File: config.mk
export PLATFORM = ihp-sg13g2
export DESIGN_NAME = serialin_flat
export DESIGN_NICKNAME = d
export VERILOG_FILES = /design/src/rtl/serialin_if.sv /design/src/rtl/serialin.sv /design/src/flat_wrapper.sv
export SDC_FILE = /design/constraint.sdc
export NUM_CORES = 1
export LEC_CHECK = 0
export ABC_AREA = 0
export CELL_PAD_IN_SITES_DETAIL_PLACEMENT = 1
export CELL_PAD_IN_SITES_GLOBAL_PLACEMENT = 2
export CORE_MARGIN = 24
export CORE_UTILIZATION = 48
export DETAILED_ROUTE_END_ITERATION = 7
export DONT_BUFFER_PORTS = 1
export HOLD_SLACK_MARGIN = 0.08
export PLACE_DENSITY = 0.85
export SLEW_MARGIN = 20
export SYNTH_ARGS = -nofsm -noshare
export SYNTH_HDL_FRONTEND = slang
export SYNTH_SLANG_ARGS = --single-unit
File: constraint.sdc
create_clock -name clki -period 2.6 [get_ports clki]
set_clock_uncertainty 0.15 [all_clocks]
set_input_delay 0.26 -clock clki [delete_from_list [all_inputs] [get_ports clki]]
set_output_delay 0.26 -clock clki [all_outputs]
set_load 0.01 [all_outputs]
File: src/rtl/serialin_if.sv
// Pin-level bundle between the scanner and an external 74HC165-style chain.
interface serialin_if #(
  parameter int WIDTH = 8
);
  logic             sclk;
  logic             sload_n;
  logic             sdata;
  logic [WIDTH-1:0] data_out;
  logic             upd;

  modport master (output sclk, output sload_n, input sdata, output data_out, output upd);
  modport slave  (input sclk, input sload_n, output sdata, input data_out, input upd);
endinterface

File: src/rtl/serialin.sv
// Free-running load/shift/debounce scanner for a parallel-in/serial-out switch chain.
// A frame is LOAD + GAP + WIDTH sclk periods + DONE; data_out moves after two equal frames.
module serialin #(
  parameter int WIDTH   = 8,
  parameter int CLK_DIV = 4
) (
  input  logic       clki,
  input  logic       rst,
  serialin_if.master bus
);
  localparam int CW = $clog2(2 * CLK_DIV);
  localparam int BW = (WIDTH > 1) ? $clog2(WIDTH) : 1;

  localparam logic [CW-1:0] HALF_LAST = CW'(CLK_DIV - 1);
  localparam logic [CW-1:0] FULL_LAST = CW'(2 * CLK_DIV - 1);
  localparam logic [BW-1:0] BIT_LAST  = BW'(WIDTH - 1);

  localparam logic [2:0] S_IDLE  = 3'd0;
  localparam logic [2:0] S_LOAD  = 3'd1;
  localparam logic [2:0] S_GAP   = 3'd2;
  localparam logic [2:0] S_SHIFT = 3'd3;
  localparam logic [2:0] S_DONE  = 3'd4;

  logic [2:0]       state;
  logic [CW-1:0]    cnt;
  logic [BW-1:0]    bitn;
  logic [WIDTH-1:0] shreg;
  logic [WIDTH-1:0] prev;
  logic [WIDTH-1:0] shreg_shift;
  logic [WIDTH-1:0] data_q;
  logic             sclk_q;
  logic             sload_n_q;
  logic             upd_q;

  assign bus.sclk     = sclk_q;
  assign bus.sload_n  = sload_n_q;
  assign bus.data_out = data_q;
  assign bus.upd      = upd_q;

  generate
    if (WIDTH == 1) begin : g_w1
      assign shreg_shift = bus.sdata;
    end else begin : g_wn
      assign shreg_shift = {shreg[WIDTH-2:0], bus.sdata};
    end
  endgenerate

  always_ff @(posedge clki or posedge rst) begin
    if (rst) begin
      state     <= S_IDLE;
      cnt       <= '0;
      bitn      <= '0;
      shreg     <= '0;
      prev      <= '0;
      data_q    <= '0;
      sclk_q    <= 1'b0;
      sload_n_q <= 1'b1;
      upd_q     <= 1'b0;
    end else begin
      upd_q <= 1'b0;
      case (state)
        // IDLE spans one full cycle after release, so the load strobe starts on the 2nd edge
        S_IDLE: begin
          if (cnt == '0) begin
            cnt <= CW'(1);
          end else begin
            cnt       <= '0;
            state     <= S_LOAD;
            sload_n_q <= 1'b0;
          end
        end
        S_LOAD: begin
          if (cnt == FULL_LAST) begin
            cnt       <= '0;
            state     <= S_GAP;
            sload_n_q <= 1'b1;
          end else begin
            cnt <= cnt + 1'b1;
          end
        end
        S_GAP: begin
          if (cnt == HALF_LAST) begin
            cnt   <= '0;
            bitn  <= '0;
            state <= S_SHIFT;
          end else begin
            cnt <= cnt + 1'b1;
          end
        end
        S_SHIFT: begin
          if (cnt != HALF_LAST) begin
            cnt <= cnt + 1'b1;
          end else if (!sclk_q) begin
            // sample before our own rising sclk lets the chain advance
            cnt    <= '0;
            shreg  <= shreg_shift;
            sclk_q <= 1'b1;
          end else begin
            cnt    <= '0;
            sclk_q <= 1'b0;
            if (bitn == BIT_LAST) begin
              bitn  <= '0;
              state <= S_DONE;
            end else begin
              bitn <= bitn + 1'b1;
            end
          end
        end
        S_DONE: begin
          cnt       <= '0;
          state     <= S_LOAD;
          sload_n_q <= 1'b0;
          if (shreg != prev) begin
            prev <= shreg;
          end else if (shreg != data_q) begin
            data_q <= shreg;
            upd_q  <= 1'b1;
          end
        end
        default: begin
          cnt       <= '0;
          state     <= S_IDLE;
          sclk_q    <= 1'b0;
          sload_n_q <= 1'b1;
        end
      endcase
    end
  end
endmodule

File: src/flat_wrapper.sv
// flat-port wrapper written by rule: the top's interface ports become plain ports
module serialin_flat 
#(
  parameter int WIDTH   = 8,
  parameter int CLK_DIV = 4
)
  (clki, rst, bus_sclk, bus_sload_n, bus_sdata, bus_data_out, bus_upd);
  serialin_if #(.WIDTH(WIDTH)) bus_i ();
  input  logic clki;
  input  logic rst;
  output wire logic [$bits(bus_i.sclk)-1:0] bus_sclk;
  output wire logic [$bits(bus_i.sload_n)-1:0] bus_sload_n;
  input wire logic [$bits(bus_i.sdata)-1:0] bus_sdata;
  output wire logic [$bits(bus_i.data_out)-1:0] bus_data_out;
  output wire logic [$bits(bus_i.upd)-1:0] bus_upd;
  assign bus_sclk = bus_i.sclk;
  assign bus_sload_n = bus_i.sload_n;
  assign bus_i.sdata = bus_sdata;
  assign bus_data_out = bus_i.data_out;
  assign bus_upd = bus_i.upd;
  serialin #(.WIDTH(WIDTH), .CLK_DIV(CLK_DIV)) u_core (.clki(clki), .rst(rst), .bus(bus_i));
endmodule
File: ihp-sg13g2_excerpts/config.mk
# From ihp-sg13g2/config.mk (excerpt)
# A value set with ?= is a default, which the design's own settings replace.
export DONT_USE_CELLS += \
sg13g2_lgcp_1 \
sg13g2_sighold \
sg13g2_slgcp_1 \
sg13g2_dfrbp_2
export CORE_MARGIN ?= 17.5
export PLACE_DENSITY ?= 0.65
export MIN_ROUTING_LAYER    ?= Metal2
export MAX_ROUTING_LAYER    ?= Metal5
File: ihp-sg13g2_excerpts/tech.lef
# From ihp-sg13g2/lef/sg13g2_tech.lef (excerpt)
LAYER Metal2
  TYPE ROUTING ;
  DIRECTION VERTICAL ;
  PITCH 0.48 ;
  WIDTH 0.20 ;
END Metal2
LAYER Metal3
  TYPE ROUTING ;
  DIRECTION HORIZONTAL ;
  PITCH 0.42 ;
  WIDTH 0.20 ;
END Metal3
LAYER Metal4
  TYPE ROUTING ;
  DIRECTION VERTICAL ;
  PITCH 0.48 ;
  WIDTH 0.20 ;
END Metal4
LAYER Metal5
  TYPE ROUTING ;
  DIRECTION HORIZONTAL ;
  PITCH 0.42 ;
  WIDTH 0.20 ;
END Metal5
# From ihp-sg13g2/lef/sg13g2_stdcell.lef (excerpt)
SITE CoreSite
  CLASS CORE ;
  SIZE 0.48 BY 3.78 ;
END CoreSite
File: ihp-sg13g2_excerpts/setRC.tcl
# From ihp-sg13g2/setRC.tcl (excerpt)
# Resistance in kohm and capacitance in pF, per um of wire. Final timing uses extracted values instead.
set_layer_rc -layer Metal2 -resistance 2.53519E-03 -capacitance 1.69121E-04
set_layer_rc -layer Metal3 -resistance 1.54329E-03 -capacitance 1.82832E-04
set_layer_rc -layer Metal4 -resistance 6.31424E-04 -capacitance 1.66454E-04
set_layer_rc -layer Metal5 -resistance 6.84051E-04 -capacitance 8.57431E-05
set_wire_rc -signal -resistance 2.07259E-03 -capacitance 1.73072E-04
set_wire_rc -clock -resistance 2.48603E-03 -capacitance 1.44812E-04
File: ihp-sg13g2_excerpts/cells.lib
/* Excerpt of the cell library that the flow read, with its values unchanged. It holds, for a
   selection of cell families, the type with the most instances after synthesis. It also covers part
   of the worst setup path after layout. Some of that path's arcs have their delay table, in full.
   Other cells, attributes and tables are omitted. */
/* ihp-sg13g2/lib/sg13g2_stdcell_typ_1p20V_25C.lib */
library (sg13g2_stdcell_typ_1p20V_25C) {
  delay_model : table_lookup;
  capacitive_load_unit (1,pf);
  leakage_power_unit : "1pW";
  time_unit : "1ns";
  voltage_unit : "1V";
  nom_temperature : 25;
  nom_voltage : 1.2;
  operating_conditions (sg13g2_stdcell_typ_1p20V_25C) {
    process : 1;
    temperature : 25;
    voltage : 1.2;
  }
  lu_table_template (TIMING_DELAY_7x7ds1) {
    variable_1 : input_net_transition;
    variable_2 : total_output_net_capacitance;
  }
  cell (sg13g2_dfrbpq_1) {
    area : 48.9888;
    cell_leakage_power : 510.516;
    pin (Q) {
      direction : "output";
      function : "IQ";
      max_capacitance : 0.3;
      timing () {
        related_pin : "CLK";
        timing_sense : non_unate;
        timing_type : rising_edge;
        cell_rise (TIMING_DELAY_7x7ds1) {
          index_1 ("0.0186, 0.0966, 0.174, 0.3294, 0.6408, 1.263, 2.5074");
          index_2 ("0.001, 0.0234, 0.039, 0.0648, 0.108, 0.18, 0.3");
          values ( \
            "0.156312, 0.221556, 0.264872, 0.336742, 0.456284, 0.655461, 0.98727", \
            "0.193883, 0.259702, 0.303134, 0.374646, 0.494267, 0.693571, 1.02603", \
            "0.219552, 0.28525, 0.328671, 0.400172, 0.519756, 0.718981, 1.05283", \
            "0.258003, 0.323679, 0.367198, 0.438686, 0.558207, 0.75734, 1.0894", \
            "0.313349, 0.378983, 0.422406, 0.494019, 0.613563, 0.812697, 1.14462", \
            "0.389671, 0.455303, 0.498808, 0.570266, 0.689911, 0.889149, 1.22102", \
            "0.492522, 0.55849, 0.601935, 0.673454, 0.793027, 0.992345, 1.32417" \
          );
        }
      }
    }
    pin (CLK) {
      direction : "input";
      capacitance : 0.00276968;
      rise_capacitance : 0.00296935;
      fall_capacitance : 0.00253673;
    }
    pin (D) {
      direction : "input";
      capacitance : 0.00141962;
      rise_capacitance : 0.00140953;
      fall_capacitance : 0.00142972;
    }
    pin (RESET_B) {
      direction : "input";
      capacitance : 0.00508666;
      rise_capacitance : 0.00509659;
      fall_capacitance : 0.00507838;
    }
    ff (IQ,IQN) {
      clear : "RESET_B'";
      clocked_on : "CLK";
      next_state : "D";
    }
  }
  cell (sg13g2_mux2_1) {
    area : 18.144;
    cell_leakage_power : 246.339;
    pin (X) {
      direction : "output";
      function : "(!S*A0)+(S*A1)";
      max_capacitance : 0.3;
    }
    pin (A0) {
      direction : "input";
      capacitance : 0.00278055;
      rise_capacitance : 0.00282301;
      fall_capacitance : 0.00273808;
    }
    pin (A1) {
      direction : "input";
      capacitance : 0.00288461;
      rise_capacitance : 0.0029269;
      fall_capacitance : 0.00284232;
    }
    pin (S) {
      direction : "input";
      capacitance : 0.00505031;
      rise_capacitance : 0.00509659;
      fall_capacitance : 0.00500403;
    }
  }
  cell (sg13g2_nand4_1) {
    area : 10.8864;
    pin (Y) {
      direction : "output";
      function : "!(A*B*C*D)";
      max_capacitance : 0.3;
      timing () {
        related_pin : "B";
        timing_sense : negative_unate;
        timing_type : combinational;
        cell_fall (TIMING_DELAY_7x7ds1) {
          index_1 ("0.0186, 0.0966, 0.174, 0.3294, 0.6408, 1.263, 2.5074");
          index_2 ("0.001, 0.0234, 0.039, 0.0648, 0.108, 0.18, 0.3");
          values ( \
            "0.0712232, 0.249198, 0.371532, 0.573904, 0.912287, 1.4768, 2.41725", \
            "0.0971045, 0.281225, 0.404159, 0.607289, 0.945852, 1.51009, 2.45048", \
            "0.115536, 0.311595, 0.435433, 0.638403, 0.97753, 1.54208, 2.48256", \
            "0.142168, 0.366828, 0.495835, 0.701153, 1.0408, 1.60588, 2.54714", \
            "0.179651, 0.458491, 0.602686, 0.821321, 1.16821, 1.73442, 2.67545", \
            "0.235331, 0.597597, 0.774187, 1.02576, 1.4034, 1.98936, 2.93715", \
            "0.322433, 0.80121, 1.02814, 1.34115, 1.78887, 2.44142, 3.4374" \
          );
        }
      }
    }
    pin (A) {
      direction : "input";
      capacitance : 0.00287103;
      rise_capacitance : 0.00290247;
      fall_capacitance : 0.00283958;
    }
    pin (B) {
      direction : "input";
      capacitance : 0.00301034;
      rise_capacitance : 0.00310698;
      fall_capacitance : 0.00291369;
    }
    pin (C) {
      direction : "input";
      capacitance : 0.00302907;
      rise_capacitance : 0.00313842;
      fall_capacitance : 0.00291972;
    }
    pin (D) {
      direction : "input";
      capacitance : 0.00299934;
      rise_capacitance : 0.00312127;
      fall_capacitance : 0.00287742;
    }
  }
  cell (sg13g2_xnor2_1) {
    area : 14.5152;
    cell_leakage_power : 194.767;
    pin (Y) {
      direction : "output";
      function : "!(A^B)";
      max_capacitance : 0.3;
    }
    pin (A) {
      direction : "input";
      capacitance : 0.00562179;
      rise_capacitance : 0.00565498;
      fall_capacitance : 0.0055886;
    }
    pin (B) {
      direction : "input";
      capacitance : 0.00508831;
      rise_capacitance : 0.00510961;
      fall_capacitance : 0.00506701;
    }
  }
}
### Word-level counts from Yosys, hierarchy flattened

Cells that the tools add are included.

* $add $sub $neg: 2
* equal/unequal tests: 16
* multiplexer cells: 26
* bitwise operators: 5
* reduce and logical (&&, ||, !) cells: 12

Operators by type and width (number)
* 3-bit 2-to-1 mux: 13
* 8-bit inequality test: 2
* 3-bit case mux with 5 select lines: 1
* 3-bit case mux with 4 select lines: 1
* 3-bit by 2-bit equality test with 1-bit output (second input constant): 3
* 3-bit equality test (second input constant): 3
* 3-bit AND reduction: 3
* 1-bit 2-to-1 mux: 8
* 2-bit by 1-bit inequality test with 1-bit output (second input constant): 4
* 3-bit by 1-bit adder with 3-bit output (second input constant): 2
* 3-bit logical NOT: 2
* 3-bit case mux with 2 select lines: 1
* 6-bit AND reduction: 1
* 1-bit NOT: 5
* 2-bit inequality test (second input constant): 2
* 1-bit case mux with 4 select lines: 1
* 2-bit AND reduction: 2
* 4-bit AND reduction: 1
* 4-bit OR reduction: 1
* 3-bit by 1-bit equality test with 1-bit output (second input constant): 1
* 3-bit by 2-bit inequality test with 1-bit output (second input constant): 1
* 1-bit case mux with 2 select lines: 1
* 2-bit nonzero test: 1
* 2-bit OR reduction: 1

* flip-flop bits (word level): 36
* bits of input ports: 3
* output and inout port bits: 11
* logic and storage cells: 70

### Logic depth before layout (Yosys ltp)

* word-level depth: 5
* gate-level depth with buffers: 6
* depth with buffers taken out: 5

### Worst setup path before layout

No wires, ideal clock.

* kind: reg2reg
* start: reg u_core.cnt[1]
* end: reg u_core.shreg[6]
* library setup time: 0.122 ns
* arrival: 0.999 ns
* data required time: 2.328 ns
* slack: 1.329 ns
* stages on the path, launching flop included: 5
* path buffers: 0
* period minus slack after synthesis: 1.271 ns
* cells stage by stage: dfrbpq_1 nand3b_1 nand2b_2 nor3_2 mux2_1

* cells in the longest elaborated chain, start to end: 3

RTL lines
* start, declared: line serialin.sv:25 `logic [CW-1:0] cnt;`
* start signal, assigned: line serialin.sv:78 `cnt <= cnt + 1'b1;`
* start signal, assigned: line serialin.sv:87 `cnt <= cnt + 1'b1;`
* start signal, assigned: line serialin.sv:92 `cnt <= cnt + 1'b1;`
* 3-bit by 2-bit inequality test with 1-bit output: line serialin.sv:91 `if (cnt != HALF_LAST) begin`
* 1-bit NOT (no line)
* 3-bit AND reduction (no line)
* end signal, assigned: line serialin.sv:96 `shreg <= shreg_shift;`
* end, declared: line serialin.sv:27 `logic [WIDTH-1:0] shreg;`

No other way between the ends.
A chain may end at the register's enable or synchronous reset.

### Worst setup path after layout

* start: reg u_core.shreg[6]
* end: reg u_core.data_q[3], in the netlist u_core.bus.data_out[3]

* cells in the longest elaborated chain, start to end: 3

RTL lines
* 8-bit inequality test: line serialin.sv:113 `if (shreg != prev) begin`
* 1-bit NOT (no line)
* 3-bit AND reduction (no line) *
* end signal, assigned: line serialin.sv:116 `data_q <= shreg;`
* end, declared: line serialin.sv:30 `logic [WIDTH-1:0] data_q;`

Every way passes the cells marked *; elsewhere a longest branch is shown, timed or not.

### The excerpt's cells in the synthesized netlist

Cells by type
* dfrbpq_1: number 36, total area 1763.6 um2
* mux2_1: number 25, total area 453.6 um2
* xnor2_1: number 9, total area 130.6 um2
* nand4_1: number 4, total area 43.5 um2
* other types (21): number 68, total area 682.2 um2
* total: number 142, total area 3073.6 um2

### Cell delays on the worst setup path of the routed design

Extracted parasitics: loads include the wires, and delays are computed at the effective capacitance, not at the whole load.

* kind: reg2reg
* launch clock arrival: 0.2178 ns

Arcs
* dfrbpq_1: timing arc CLK to Q, transitions rise to rise, wire delay to the input 0.0000 ns, input slew 0.0396 ns, load 0.0344 pF, cell delay 0.2621 ns, arrival at the output 0.4799 ns
* xnor2_1: timing arc B to Y, transitions rise to rise, wire delay to the input 0.0005 ns, input slew 0.1446 ns, load 0.0056 pF, cell delay 0.1278 ns, arrival at the output 0.6081 ns
* nand4_1: timing arc C to Y, transitions rise to fall, wire delay to the input 0.0001 ns, input slew 0.0930 ns, load 0.0064 pF, cell delay 0.1476 ns, arrival at the output 0.7557 ns
* nor2_1: timing arc B to Y, transitions fall to rise, wire delay to the input 0.0001 ns, input slew 0.1116 ns, load 0.0189 pF, cell delay 0.1793 ns, arrival at the output 0.9351 ns
* nand4_1: timing arc B to Y, transitions rise to fall, wire delay to the input 0.0003 ns, input slew 0.1780 ns, load 0.0570 pF, cell delay 0.5779 ns, arrival at the output 1.5133 ns
* mux2_1: timing arc S to X, transitions fall to fall, wire delay to the input 0.0007 ns, input slew 0.6346 ns, load 0.0043 pF, cell delay 0.2526 ns, arrival at the output 1.7666 ns

* arrival: 1.7666 ns
* data required time: 2.5500 ns
* slack: 0.7833 ns

==> flow_summary_export.csv <==
group,metric,value,unit
worst_setup_path,timing.rr.end,"u_core.bus.data_out[3]",
synthesis,synth_area,3070,um^2
worst_hold_path,hp-class,"flop to flop",
timing,tns,0,ps
synthesis,ys.flop_type,"dfrbpq_1",
floorplan,fp-row-count,20,
worst_hold_path,hold-path-endpoint,"u_core.bus.sload_n",
cells_and_area,fin_cells,160,
grt,grt_pass1_wl,7.56,mm
clock_network,cts_setup_buffers,0,
timing,setup_viol,0,
synthesis,syn_inst,142,
cells_and_area,syn_to_final_growth,5.96,%
clock_network,cts.path.max_buffers,2,
cells_and_area,drive_gt1_share,8.75,%
floorplan,io_pins,14,
clock_network,post_cts_resized,0,
clock_network,clkSlewWorstSetupHoldPaths,40,ps
power_and_ir_drop,p_leak,174,nW
synthesis,synth.largest_area_cell,"dfrbpq_1",
worst_setup_path,critPathBufInv,0,
worst_setup_path,cp-start-kind,"flop",
cells_and_area,seq_area,1760,um^2
job,cap_violations,0,
synthesis,synth.top_cell.area_share,57.4,%
floorplan,die_h,128,um
timing,fmax,550,MHz
worst_hold_path,hold_depth,2,
detailed_routing,routed_wl,4.70,mm
synthesis,syn_area_per_cell,21.6,um^2
worst_setup_path,crit_path_cell_trace,"xnor2_1 -> nand4_1 -> nor2_1 -> nand4_1 -> mux2_1",
timing,fin_hold_ws,160,ps
placement,dpl-instance-area,3090,um^2
cells_and_area,mostFrequentLayoutCells,"dfrbpq_1, mux2_1, inv_1",
detailed_routing,drt-initial-drc-count,21,
synthesis,ys_warn_count,1,
placement,place_congestion,0.445,
cells_and_area,nets,161,
synthesis,synth_nets,145,
grt,grtUsageTotal,4.34,%
detailed_routing,postRouteAntennaNets,0,
cells_and_area,fillers,375,
worst_setup_path,cp.required,2550,ps
timing,fin_crit_sh,69.9,%
cells_and_area,multi_input_area,1220,um^2
timing,max-slew-margin-rel,74.7,%
clock_network,cts_hold_buf,1,
worst_setup_path,cp_slowest_cell,"nand4_1",
grt,grt_max_degree,9,
clock_network,htreeDepth,3,
detailed_routing,via_count,1075,
run_status,status,"finished, final reports clean",
cells_and_area,antenna_cells,0,
placement,dp.cells,146,
floorplan,core_area,6020,um^2
timing,drv_fanout,0,
floorplan,dieWidth,128,um
worst_setup_path,worst_path_most_repeated_cell,"nand4_1",
synthesis,ys_types,25,
detailed_routing,wl_per_cell,29.4,um
power_and_ir_drop,vdd_ir_drop_max,2040,uV
clock_network,clock-sinks,36,
worst_setup_path,crit_type,"flop to flop",
synthesis,ys_seq_area_share,57.4,%
detailed_routing,first_pass_iters,4,
clock_network,cts-root-buf,"buf_4",
timing,finalHoldViolCount,0,
clock_network,clock_latency,220,ps
worst_setup_path,worstRegToRegCells,5,
worst_setup_path,rrSetupSlack,780,ps
timing,post-route-min-period,1820,ps
worst_setup_path,worst_path_dominant_cell_family,"simple AND/OR/NAND/NOR gates",
clock_network,cts_buffers,9,
floorplan,nWellTaps,0,
floorplan,die-area,16400,um^2
detailed_routing,drc,0,
timing,final_max_slew_viol_count,0,
clock_network,cts_tree,"built",
worst_setup_path,path_max_fanout,8,
timing,rsz0062_at_grt,"false",
timing,worst_pin_slew,635,ps
worst_setup_path,cpPeakStageDelay,580,ps
power_and_ir_drop,power.density,313,nW/um^2
grt,grt_pass1_vias,1179,
synthesis,synth_top_cells_by_area,"dfrbpq_1, mux2_1, xnor2_1",
synthesis,synth-seq-cells,36,
grt,antenna_found_initial,0,
placement,dp.final_hpwl,3.47,mm
worst_setup_path,cp-end-kind,"flop",
grt,grt_overflow,0,
worst_hold_path,hp-start,"u_core.bus.sload_n",
placement,port-buffer-count,0,
cells_and_area,final_common_cell,"dfrbpq_1",
worst_setup_path,r2r_start,"u_core.shreg[6]",
worst_setup_path,arrival,1770,ps
cells_and_area,final_cell_area,3260,um^2
detailed_routing,vias_per_cell,6.72,
floorplan,start_util,51.0,%
power_and_ir_drop,power,1.02,mW
-- worst min-delay path, stage by stage, from the launching register on --
cell,delay [ps]
dfrbpq_1,180
o21ai_1,40
o21ai_1,50
-- metrics by stage --
step / util, % / setup WS (ps)
global route: 54.1 / 649
floorplan: - / 1330
detailed placement: 51.3 / 766
global placement: 51.3 / 879
CTS: 54.1 / 757
finish: 54.1 / 783
-- cell type report --
type	instances	area share, %
clock buffer	9	4.01
clock inverter	4	0.669
inverter	9	1.50
multi-input combinational	94	37.5
sequential	36	54.2
timing repair buffer	8	2.12
-- how the worst max path moves through the flow --
stage,startpoint,endpoint,slack [ps],depth (start not counted)
5_1_grt,u_core.shreg[6],u_core.bus.data_out[3],650,5
4_1_cts,u_core.shreg[6],u_core.bus.data_out[3],760,5
6_report,u_core.shreg[6],u_core.bus.data_out[3],780,5
3_3_place_gp,u_core.shreg[1],u_core.bus.data_out[4],880,5
2_1_floorplan,u_core.cnt[1],u_core.shreg[6],1330,4
3_5_place_dp,u_core.shreg[6],u_core.bus.data_out[0],770,5
-- kinds of logic after synthesis --
logic type,share of synthesized area (%)
buffers and inverters,2.83
AO/OA/AOI/OAI,5.84
XOR/XNOR,8.50
flip-flops,57.4
multiplexers,14.8
AND/OR/NAND/NOR,10.7
-- routing by layer --
metal / track usage, % / part of all wire, % / wire length, um
Metal5: 0 / 0 / 0
Metal4: 0 / 0.19 / 9
Metal3: 6.43 / 40 / 1860
Metal2: 11.5 / 60 / 2830
-- Yosys cell counts (2+ instances only) --
cell type  instances
xor2_1             9
inv_1              9
a21o_1             4
a21oi_1            7
buf_4              2
nand4_1            4
mux2_1            25
nand2b_1           2
dfrbpq_1          36
nor2_1             5
o21ai_1            6
nand2_1            6
xnor2_1            9
nor3_2             2
nor4_1             3
nor3_1             4
-- flip-flops by register name, indices dropped and copies added (netlist names) --
register	flops
u_core.cnt	3
u_core.bus.sclk	1
u_core.bitn	3
u_core.bus.sload_n	1
u_core.shreg	8
u_core.bus.upd	1
u_core.prev	8
u_core.state	3
u_core.bus.data_out	8
-- where the power goes --
part	switching [mW]	total (mW)	internal, mW
sequential	0.00369	0.742	0.739
combinational	0.00972	0.0158	0.00608
clock	0.130	0.262	0.131
total	0.144	1.02	0.876
Note: power is estimated with default switching activity, not from simulation.
